===== src/rtl/pipelined_adder.sv =====
// pipelined_adder: N-bit adder/subtractor with the carry chain split into
// STAGES equal chunks, one register boundary per chunk. Valid/ready on both
// sides; a single global enable advances or holds every stage together.
module pipelined_adder #(
  parameter int unsigned N      = 8,
  parameter int unsigned STAGES = 2
) (
  input  logic         clk,
  input  logic         rst,
  input  logic [N-1:0] A,
  input  logic [N-1:0] B,
  input  logic         Cin,
  input  logic         Sub,
  input  logic         in_valid,
  output logic         in_ready,
  output logic [N-1:0] Sum,
  output logic         Cout,
  output logic         Ovf,
  output logic         out_valid,
  input  logic         out_ready
);

  localparam int unsigned CHUNK = N / STAGES;
  localparam int unsigned LAST  = STAGES - 1;

  // Per-stage registers: skewed operands, partial sum, chunk carry-out, valid.
  // Operand registers keep the full width; each stage only consumes its own chunk.
  logic [N-1:0] a_q [STAGES];
  logic [N-1:0] a_d [STAGES];
  logic [N-1:0] b_q [STAGES];
  logic [N-1:0] b_d [STAGES];
  logic [N-1:0] s_q [STAGES];
  logic [N-1:0] s_d [STAGES];
  logic         c_q [STAGES];
  logic         c_d [STAGES];
  logic         v_q [STAGES];
  logic         v_d [STAGES];
  logic         ovf_q;
  logic         ovf_d;

  // Values presented to each stage's adder (inputs for stage 0, previous register otherwise).
  logic [N-1:0] in_a [STAGES];
  logic [N-1:0] in_b [STAGES];
  logic [N-1:0] in_s [STAGES];
  logic         in_c [STAGES];
  logic [CHUNK:0] csum;

  logic en;

  assign en        = !v_q[LAST] || out_ready;
  assign in_ready  = en;
  assign Sum       = s_q[LAST];
  assign Cout      = c_q[LAST];
  assign Ovf       = ovf_q;
  assign out_valid = v_q[LAST];

  // Stage input selection: stage 0 takes the port operands (B inverted for subtract,
  // carry-in forced to 1), later stages take the previous stage's registers.
  always_comb begin
    in_a[0] = A;
    in_b[0] = B ^ {N{Sub}};
    in_s[0] = '0;
    in_c[0] = Sub ? 1'b1 : Cin;
    v_d[0]  = in_valid;
    for (int unsigned k = 1; k < STAGES; k++) begin
      in_a[k] = a_q[k-1];
      in_b[k] = b_q[k-1];
      in_s[k] = s_q[k-1];
      in_c[k] = c_q[k-1];
      v_d[k]  = v_q[k-1];
    end
  end

  // Chunk adders: stage k fills in sum chunk k and passes everything else forward.
  // Overflow = carry into MSB ^ carry out; carry into MSB recovered as a^b^sum at the MSB.
  always_comb begin
    csum = '0;
    for (int unsigned k = 0; k < STAGES; k++) begin
      csum = {1'b0, in_a[k][k*CHUNK +: CHUNK]}
           + {1'b0, in_b[k][k*CHUNK +: CHUNK]}
           + {{CHUNK{1'b0}}, in_c[k]};
      a_d[k] = in_a[k];
      b_d[k] = in_b[k];
      s_d[k] = in_s[k];
      s_d[k][k*CHUNK +: CHUNK] = csum[CHUNK-1:0];
      c_d[k] = csum[CHUNK];
    end
    ovf_d = in_a[LAST][N-1] ^ in_b[LAST][N-1] ^ s_d[LAST][N-1] ^ c_d[LAST];
  end

  // Pipeline registers: synchronous reset clears everything; otherwise all stages
  // advance together on en, so bubbles are never compressed.
  always_ff @(posedge clk) begin
    if (rst) begin
      for (int unsigned k = 0; k < STAGES; k++) begin
        a_q[k] <= '0;
        b_q[k] <= '0;
        s_q[k] <= '0;
        c_q[k] <= 1'b0;
        v_q[k] <= 1'b0;
      end
      ovf_q <= 1'b0;
    end else if (en) begin
      for (int unsigned k = 0; k < STAGES; k++) begin
        a_q[k] <= a_d[k];
        b_q[k] <= b_d[k];
        s_q[k] <= s_d[k];
        c_q[k] <= c_d[k];
        v_q[k] <= v_d[k];
      end
      ovf_q <= ovf_d;
    end
  end

endmodule


===== config.mk =====
export PLATFORM = ihp-sg13g2
export DESIGN_NAME = pipelined_adder
export DESIGN_NICKNAME = d
export VERILOG_FILES = /design/src/rtl/pipelined_adder.sv
export SDC_FILE = /design/constraint.sdc
export NUM_CORES = 1
export LEC_CHECK = 0
export BUFFER_PORTS_ARGS = -buffer_cell sg13g2_buf_2
export CORE_MARGIN = 24
export CORE_UTILIZATION = 59
export DETAILED_ROUTE_END_ITERATION = 8
export PLACE_DENSITY = 0.92
export SYNTH_ARGS = -nofsm -noshare
export SYNTH_HDL_FRONTEND = slang
export SYNTH_SLANG_ARGS = --single-unit
export TNS_END_PERCENT = 30

===== constraint.sdc =====
create_clock -name clk -period 2.28 [get_ports clk]
set_clock_uncertainty 0.15 [all_clocks]
set_input_delay 0.228 -clock clk [delete_from_list [all_inputs] [get_ports clk]]
set_output_delay 0.228 -clock clk [all_outputs]
set_load 0.01 [all_outputs]

==> results.yml, run 1 <==
synthesis:
  synth.top_cell.area_share_pct: 46.2
  synthTopCellsByCount: "29 x nand2_1, 25 x dfrbpq_1, 20 x a21oi_1, 17 x nor2_1, 12 x xnor2_1"
  syn_avg_cell_area_um2: 15.2
  yosysMostFrequentCell: "nand2_1"
  ys_ff_latch: 25
  syn_area_um2: 2650
  ys_warn_count: 1
  netlist_instances: 174
  ys_types: 27
  yosys-top-cells-area: "dfrbpq_1 46%, nand2_1 7.9%, a21oi_1 6.8%"
  synth_top_cell_by_area: "dfrbpq_1"
  ys_seq_area_share_pct: 46.2
  ys.flop_type: "dfrbpq_1"
timing:
  final_hold_viol_count: 0
  tns_ns: 0
  max_slew.worst_pin.slew_ns: 0.184
  drv_fanout: 0
  grt_setup_unrepaired: "false"
  layout_min_cycle_time_ns: 1.46
  final_critical_path_setup_slack_ns: 0.821
  drv_slew: 0
  setup_viol: 0
  slew_headroom_pct: 92.7
  fin_crit_sh_pct: 64.0
  fmax_ghz: 0.686
clock_tree:
  post-cts-setup-buffer-count: 0
  cts-root-buf: "buf_2"
  cts_resized: 0
  ctsHoldBuffers: 0
  clockBufferDepth: 2
  cts_max_level: 2
  cts-buffers-inserted: 5
  cts.sinks: 25
  path_clk_slew_ns: 0.07
  tritoncts: "built"
  worst_skew_pair.late_latency_ns: 0.20
drt:
  drt_iter0_drc: 93
  wirelength_mm: 4.97
  ant_nets: 0
  first_pass_iters: 4
  wl_per_cell_um: 20.6
  drc: 0
  num_vias: 1258
  via_per_inst: 5.22
setup_path:
  crit_path_frequent_cell: "buf_1"
  end_kind: "primary output"
  path_class: "flop to primary output"
  crit_family: "buffers and inverters"
  critPathLaunchType: "flop"
  slowest_stage: "dfrbpq_1"
  cp.arrival_ns: 1.08
  crit_chain: "nor2b_1, inv_1, buf_1, buf_1, buf_2"
  required_ns: 1.90
  critPathMaxStageDelay_ns: 0.21
  path_max_fanout: 7
  crit_buf_inv: 4
floorplan:
  rows: 17
  die_x_um: 115
  io_pins: 34
  taps: 0
  core_um2: 4290
  die_area_um2: 13200
  start_util_pct: 61.8
  die_h_um: 115
min_path:
  hold_path_class: "input port to flop"
power_and_ir_drop:
  p_comb_share_pct: 15.0
  p_clk_share_pct: 15.0
  power.switching_mw: 0.186
  p_int_mw: 0.752
  powerDensity_nw_per_um2: 296
  ir_drop_mv: 3.06
  netSwitchingFraction_pct: 19.9
  p_leak_nw: 83.8
  p_seq_share_pct: 69.9
finish:
  drive_gt1_share_pct: 17.8
  n_fill_cell: 213
  diodes: 0
  final_nets: 262
  regArea_um2: 1220
  area_growth_pct: 19.4
  multiInputGateArea_um2: 1280
  finish.instance_area_um2: 3160
global_routing:
  grt_max_degree: 9
  grt-ovfl-total: 0
  grt-busiest-layer: "Metal2"
  grt_util_metal4_pct: 0.333
  grt_use_metal3_pct: 7.43
  grt_pass1_vias: 1283
  grt_usage_pct: 5.48
  antenna_found_initial: 0
  grt_pass1_wl_mm: 7.82
  grtUsagemetal2_pct: 15.2
run:
  maxCapViolations: 0
place:
  dp_slack_ns: 0.918
  globalplace.congestion: 0.478
  detailed_place.area_um2: 3100
  dp_hpwl_mm: 4.02
  port_buffers: 33
outcome:
  status: "finished clean"
[state kept, by name (all words and copies together), names as in the netlist]
name,cells
b_q,4
v_q,2
c_q,2
s_q,12
a_q,4
Ovf,1
[power by group through the flow]
stage,Clock [mW],Sequential (mW),Combinational (mW)
floorplan,0,0.667,0.0911
global placement,0,0.667,0.134
detailed placement,0,0.669,0.139
CTS,0.146,0.656,0.141
global route,0.162,0.658,0.159
finish,0.141,0.656,0.141
[kinds of logic after synthesis]
group                     after synthesis  synth area share [%]
xor gates and xnor gates               21                  11.5
AOI/OAI and AO/OA                      37                  13.5
muxes                                   1                 0.684
and+or+nand+nor                        73                  22.6
buffers and inverters                  16                  5.27
DFF                                    25                  46.2
other                                   1                 0.274
[final timing paths]
kind,to,cells past startpoint,slack [ns],start
worst max register to register,s_q[0][15],5,1.02,v_q[0][1]
worst max-delay path,in_ready,5,0.82,v_q[0][1]
worst min-delay path,a_q[0][5],3,0.04,A[5]
worst min register to register,v_q[0][1],2,0.15,v_q[0][0]
[metal layers]
| metal | routed length [um] | up-vias | part of all wire (%) |
|---|---|---|---|
| Metal1 | - | 699 | - |
| Metal2 | 2950 | 533 | 59 |
| Metal3 | 1800 | 26 | 36 |
| Metal4 | 211 | 0 | 4.2 |
| Metal5 | 0 | - | 0 |
[tightest hold or removal path, cell delays in order]
cell,delay [ns]
buf_2,0.06
nand2_1,0.03
a21oi_1,0.05
[layout make-up]
class	instances	share of cell area [%]
Clock buffer	5	1.43
Clock inverter	3	0.516
Multi-Input combinational cell	132	40.4
Inverter	7	1.20
Tie cell	25	5.73
Timing Repair Buffer	44	12.0
Sequential cell	25	38.7
[through the flow]
step / hold WS (ns) / power, mW / cells / utilization (%)
6_report: 0.0425 / 0.938 / 241 / 73.8
5_1_grt: 0.0259 / 0.979 / 241 / 73.8
4_1_cts: 0.0334 / 0.943 / 241 / 73.8
3_5_place_dp: 0.135 / 0.808 / 233 / 72.4
3_3_place_gp: 0.128 / 0.800 / 233 / 72.4
2_1_floorplan: 0.120 / 0.758 / 198 / -
[layout by cell type (no fill, tap or decap), types with 2 or more instances in the layout]
cell type	instances
buf_1	11
nor2_2	2
nor2_1	17
nor4_1	2
xnor2_1	12
nor3_1	10
xor2_1	9
a22oi_1	3
nor2b_1	3
a21oi_1	20
tiehi	25
or2_1	2
nand2_1	29
nand2b_1	3
o21ai_1	11
dfrbpq_1	25
inv_1	10
buf_2	38
a21oi_2	2
(Power assumes the default switching activity.)
==> run 2: changes to the inputs <==
--- a/config.mk
+++ b/config.mk
@@ -5,11 +5,12 @@
 export SDC_FILE = /design/constraint.sdc
 export NUM_CORES = 1
 export LEC_CHECK = 0
+export ABC_AREA = 1
 export BUFFER_PORTS_ARGS = -buffer_cell sg13g2_buf_2
 export CORE_MARGIN = 24
-export CORE_UTILIZATION = 59
+export CORE_UTILIZATION = 48
 export DETAILED_ROUTE_END_ITERATION = 8
-export PLACE_DENSITY = 0.92
+export PLACE_DENSITY = 0.82
 export SYNTH_ARGS = -nofsm -noshare
 export SYNTH_HDL_FRONTEND = slang
 export SYNTH_SLANG_ARGS = --single-unit
==> constraint.sdc (replaced) <==
create_clock -name clk -period 1.23 [get_ports clk]
set_clock_uncertainty 0.15 [all_clocks]
set_input_delay 0.123 -clock clk [delete_from_list [all_inputs] [get_ports clk]]
set_output_delay 0.123 -clock clk [all_outputs]
set_load 0.01 [all_outputs]
==> run 2 against run 1 <==
Effect of this change:
- first-iteration DRC count down 61%
- sequential share of layout area is 0.14 points higher
- utilization decreased by 7.9 points
- final area is essentially flat
- critical path type is now flop to flop
- largest power group unchanged
==> results.yml, run 2 <==
finish:
  top_regs: "s_q (12), a_q (4), b_q (4)"
  final_nets: 259
  diodes: 0
  final_cell_mix: "36 x buf_2, 33 x nand2_1, 27 x o21ai_1, 25 x tiehi, 23 x dfrbpq_1"
  layout_commonest_cell: "buf_2"
  largest_reg_flops: 12
  drive_gt1_share_pct: 23.5
  regMostFlops: "s_q"
  n_fill_cell: 245
  area_growth_pct: 31.8
  finish.instance_area_um2: 3160
drt:
  first_pass_iters: 4
  wl_per_cell_um: 18.1
  drt_iter0_drc: 36
  drc: 0
  metal4RoutedLength_um: 62
  num_vias: 1115
  metal2_length_mm: 2.51
  wl_metal3_mm: 1.74
  via_per_inst: 4.68
  top_layer: "Metal4"
  ant_nets: 0
  wirelength_mm: 4.31
min_path:
  hold_depth: 5
  min_to: "c_q[0][0]"
  hp-start: "A[3]"
  hold_path_class: "input port to flop"
setup_path:
  r2r-end: "s_q[0][15]"
  crit_chain: "xor2_1, nand2_1, o21ai_1, nand2_1, nand2_2, nand2_2, nand2_2, xor2_1, o21ai_1"
  rrSetupSlack_ns: 0.05
  crit_path_frequent_cell: "nand2_2"
  critPathMaxStageDelay_ns: 0.20
  cp.arrival_ns: 1.11
  path_class: "flop to flop"
  crit_buf_inv: 0
  reg2reg_depth: 9
  slowest_stage: "dfrbpq_2"
  required_ns: 1.16
  r2r_start: "b_q[0][4]"
  critPathLaunchType: "flop"
  path_max_fanout: 3
  crit_family: "simple AND/OR/NAND/NOR gates"
  end_kind: "flop"
timing:
  layout_min_cycle_time_ns: 1.18
  tns_ns: 0
  grt_setup_unrepaired: "true"
  setup_viol: 0
  final_hold_viol_count: 0
  fmax_ghz: 0.847
  max_slew.worst_pin.slew_ns: 0.173
  drv_slew: 0
  drv_fanout: 0
  slew_headroom_pct: 93.1
  fin_crit_sh_pct: 96.0
power_and_ir_drop:
  p_comb_share_pct: 14.2
  ir_drop_mv: 7.11
  netSwitchingFraction_pct: 18.3
  p_leak_nw: 121
  power.switching_mw: 0.330
  p_clk_share_pct: 18.4
  p_seq_share_pct: 67.4
  p_int_mw: 1.47
  powerDensity_nw_per_um2: 569
place:
  dp_hpwl_mm: 3.28
  port_buffers: 33
  detailed_place.area_um2: 2850
  globalplace.congestion: 0.496
floorplan:
  rows: 18
  io_pins: 34
  start_util_pct: 50.0
  die_x_um: 119
  die_area_um2: 14100
  taps: 0
  die_h_um: 119
  core_um2: 4800
synthesis:
  synthTopCellsByCount: "36 x nand2_1, 27 x o21ai_1, 25 x dfrbpq_1, 18 x inv_1, 9 x xor2_1"
  ys_seq_area_share_pct: 51.1
  ys.flop_type: "dfrbpq_1"
  synth_top_cell_by_area: "dfrbpq_1"
  synth.top_cell.area_share_pct: 51.1
  syn_area_um2: 2400
  yosys-top-cells-area: "dfrbpq_1 51%, nand2_1 11%, o21ai_1 10%"
  syn_avg_cell_area_um2: 15.7
  ys_types: 20
  yosysMostFrequentCell: "nand2_1"
  ys_warn_count: 1
  ys_ff_latch: 25
  netlist_instances: 153
clock_tree:
  cts-buffers-inserted: 5
  tritoncts: "built"
  cts.sinks: 25
  cts-root-buf: "buf_4"
  clockBufferDepth: 2
  worst_skew_pair.late_latency_ns: 0.19
  cts_max_level: 2
  path_clk_slew_ns: 0.04
global_routing:
  grt_usage_pct: 4.39
  grt_max_degree: 9
  grt_pass1_wl_mm: 6.80
  grt-ovfl-total: 0
  antenna_found_initial: 0
  grt_pass1_vias: 1158
outcome:
  status: "finished clean"
run:
  maxCapViolations: 0
run 2: stage by stage:
stage	power, mW	instances	hold slack (ns)	setup slack, ns	utilization [%]
4_1_cts	1.80	232	0.0180	0.00466	64.7
3_3_place_gp	1.45	214	0.111	0.0471	59.4
3_5_place_dp	1.45	214	0.113	0.00948	59.4
6_report	1.80	238	0.0411	0.0497	65.9
5_1_grt	1.89	238	0.0487	-0.0408	65.9
2_1_floorplan	1.38	177	0.0257	0.116	-
run 2: cell type report:
class                           count  area [um2]  share of cell area (%)
Multi-Input combinational cell    105         996                    31.5
Timing Repair Buffer               57         570                    18.0
Clock inverter                      3        16.3                   0.516
Inverter                           18        98.0                    3.10
Sequential cell                    25        1230                    38.8
Clock buffer                        5        72.6                    2.29
Tie cell                           25         181                    5.74
run 2: per-layer routing:
metal / vias to the layer above / global-route usage [%]
Metal5: - / 0
Metal4: 0 / 0
Metal3: 11 / 6.66
Metal2: 460 / 11.5
Metal1: 644 / -
run 2: cell families (layout without fill, tap and decap cells):
logic type,after synthesis,count (layout),synth area share [%]
AOI/OAI and AO/OA,32,32,12.5
xor gates and xnor gates,15,15,9.08
buffers and inverters,22,83,7.56
DFF,25,25,51.1
other,1,25,0.303
and+or+nand+nor,58,58,19.5
run 2: repair_timing:
| item | 4_1_cts | 5_1_grt |
|---|---|---|
| setup buffers | 0 | 6 |
| hold buffers | 10 | 0 |
| endpoints found under the hold margin | 10 | 0 |
| setup endpoints to repair | 0 | 4 |
| resized for setup | 0 | 5 |
run 2: worst max path at each step:
stage                         start          to  slack, ns  cells past startpoint
final                     b_q[0][4]  s_q[0][15]       0.05                      9
after global routing      a_q[0][4]  s_q[0][15]      -0.04                      9
after CTS                 b_q[0][4]  s_q[0][15]      0.005                      9
after detailed placement        Sub   c_q[0][0]      0.009                     11
after global placement    b_q[0][4]  s_q[0][15]       0.05                      9
after floorplan                 Sub   c_q[0][0]       0.12                     10
run 2: worst register-to-register path: cells and delay by family, from the launching register on:
family | cells | stage delay [ns]
and+or+nand+nor | 5 | 0.36
xor gates and xnor gates | 2 | 0.22
DFF | 1 | 0.20
AOI/OAI and AO/OA | 2 | 0.13
run 2: power groups by stage:
stage                     sequential (mW)  combinational (mW)  clock (mW)
after floorplan                      1.23               0.150           0
after global placement               1.22               0.222           0
after global routing                 1.22               0.285       0.382
after detailed placement             1.23               0.226           0
after CTS                            1.21               0.246       0.345
final                                1.21               0.256       0.331
==> run 3: changes to the inputs <==
--- a/config.mk
+++ b/config.mk
@@ -7,8 +7,9 @@
 export LEC_CHECK = 0
 export ABC_AREA = 1
 export BUFFER_PORTS_ARGS = -buffer_cell sg13g2_buf_2
-export CORE_MARGIN = 24
+export CORE_MARGIN = 25
 export CORE_UTILIZATION = 48
+export CTS_CLUSTER_SIZE = 5
 export DETAILED_ROUTE_END_ITERATION = 8
 export PLACE_DENSITY = 0.82
 export SYNTH_ARGS = -nofsm -noshare
==> run 3 against run 2 <==
Effect of this change:
- wire length is 1.7% higher
- flip-flop and latch count is the same
- global-route usage about the same
- combinational power is 2% lower
- worst setup slack improved by 0.0020 ns
- non-clock buffer count decreased by 3
- utilization decreased by 0.082 points
- sequential share of layout area grew 0.26 points
==> results.yml, run 3 (synthesis results as in run 2) <==
timing:
  grt_setup_unrepaired: "true"
  max_slew.worst_pin.slew_ns: 0.184
  final_hold_viol_count: 0
  setup_viol: 0
  drv_fanout: 0
  final_critical_path_setup_slack_ns: 0.0518
  whs_ns: 0.0247
  layout_min_cycle_time_ns: 1.18
  drv_slew: 0
  tns_ns: 0
  fmax_ghz: 0.849
  fin_crit_sh_pct: 95.8
  slew_headroom_pct: 92.7
setup_path:
  setup.worst_path.end: "s_q[0][15]"
  path_class: "flop to flop"
  slowest_stage: "dfrbpq_2"
  critPathMaxStageDelay_ns: 0.21
  cp.arrival_ns: 1.11
  rrSetupSlack_ns: 0.05
  critPathLaunchType: "flop"
  r2r-end: "s_q[0][15]"
  reg2reg_depth: 9
  required_ns: 1.16
  r2r_start: "b_q[0][4]"
  end_kind: "flop"
  startpoint: "b_q[0][4]"
  crit_chain: "xor2_1, nand2_1, o21ai_1, nand2_1, nand2_2, nand2_2, nand2_2, xor2_1, o21ai_1"
  path_max_fanout: 3
  crit_path_frequent_cell: "nand2_2"
clock_tree:
  cts.sinks: 25
  path_clk_slew_ns: 0.05
  clockBufferDepth: 2
  worst_skew_pair.late_latency_ns: 0.20
  tritoncts: "built"
  cts-buffers-inserted: 5
  cts-root-buf: "buf_4"
  cts_max_level: 2
finish:
  largest_reg_flops: 12
  layout_commonest_cell: "buf_2"
  regArea_um2: 1230
  top_regs: "s_q (12), a_q (4), b_q (4)"
  multiInputGateArea_um2: 996
  drive_gt1_share_pct: 23.0
  final_nets: 256
  diodes: 0
  area_growth_pct: 30.8
  regMostFlops: "s_q"
  finish.instance_area_um2: 3140
  final_cell_mix: "34 x buf_2, 33 x nand2_1, 27 x o21ai_1, 25 x tiehi, 24 x dfrbpq_1"
  n_fill_cell: 252
drt:
  wl_per_cell_um: 18.7
  ant_nets: 0
  drc: 0
  first_pass_iters: 4
  drt_iter0_drc: 49
  wirelength_mm: 4.38
  num_vias: 1107
  via_per_inst: 4.71
place:
  detailed_place.area_um2: 2860
  port_buffers: 33
  dp_slack_ns: 0.00110
  globalplace.congestion: 0.502
  dp_hpwl_mm: 3.43
global_routing:
  grt_pass1_wl_mm: 6.89
  grt_pass1_vias: 1148
  grt-ovfl-total: 0
  antenna_found_initial: 0
  grt_usage_pct: 4.41
  grt_max_degree: 9
floorplan:
  core_um2: 4770
  io_pins: 34
  taps: 0
  die_area_um2: 14600
  start_util_pct: 50.3
  rows: 18
  die_x_um: 121
  die_h_um: 121
power_and_ir_drop:
  powerDensity_nw_per_um2: 575
  ir_drop_mv: 10.7
  p_leak_nw: 118
outcome:
  status: "finished clean"
min_path:
  hold_path_class: "input port to flop"
run:
  maxCapViolations: 0
run 3: final cells by class:
class | instances | share of cell area, %
clock inverter | 3 | 0.521
clock buffer | 5 | 2.31
multi-input combinational | 105 | 31.8
inverter | 18 | 3.18
sequential | 25 | 39.1
timing repair buffer | 54 | 17.4
tie | 25 | 5.78
run 3: repair_timing:
item / in CTS / in global routing
setup buffers: 0 / 2
hold buffers: 10 / 0
gates resized for setup: 1 / 4
pin swaps: 0 / 5
endpoints found under the hold margin: 10 / 0
endpoints found under the setup margin: 1 / 4
run 3: worst min path at each step:
stage	startpoint	to	slack, ns	depth (start not counted)
after CTS	rst	s_q[0][8]	0.02	4
after global placement	rst	v_q[0][1]	0.11	2
final	rst	a_q[0][7]	0.02	4
after floorplan	rst	v_q[0][1]	0.03	1
after detailed placement	rst	v_q[0][1]	0.11	2
after global routing	rst	a_q[0][7]	0.02	4
run 3: where the power goes:
| group | switching [mW] | internal (mW) |
|---|---|---|
| Sequential | 0.0256 | 1.19 |
| Combinational | 0.131 | 0.120 |
| Clock | 0.179 | 0.158 |
run 3: per-stage QoR:
| stage | total power, mW | std cells | util [%] |
|---|---|---|---|
| global route | 1.88 | 235 | 65.8 |
| floorplan | 1.38 | 177 | - |
| detailed placement | 1.45 | 215 | 59.9 |
| finish | 1.80 | 235 | 65.8 |
| CTS | 1.81 | 233 | 65.2 |
| global placement | 1.45 | 215 | 59.9 |
run 3: metal layers:
layer / global-route usage (%) / routed length, um / part of all wire (%)
Metal5: 0 / 0 / 0
Metal4: 0 / 50 / 1.1
Metal3: 6.39 / 1750 / 40
Metal2: 11.9 / 2580 / 59
run 3: critical path, delay by kind of cell, from the launching register on:
kind | cells | cell delay (ns)
DFF | 1 | 0.21
and+or+nand+nor | 5 | 0.35
xor gates and xnor gates | 2 | 0.22
AOI/OAI and AO/OA | 2 | 0.13
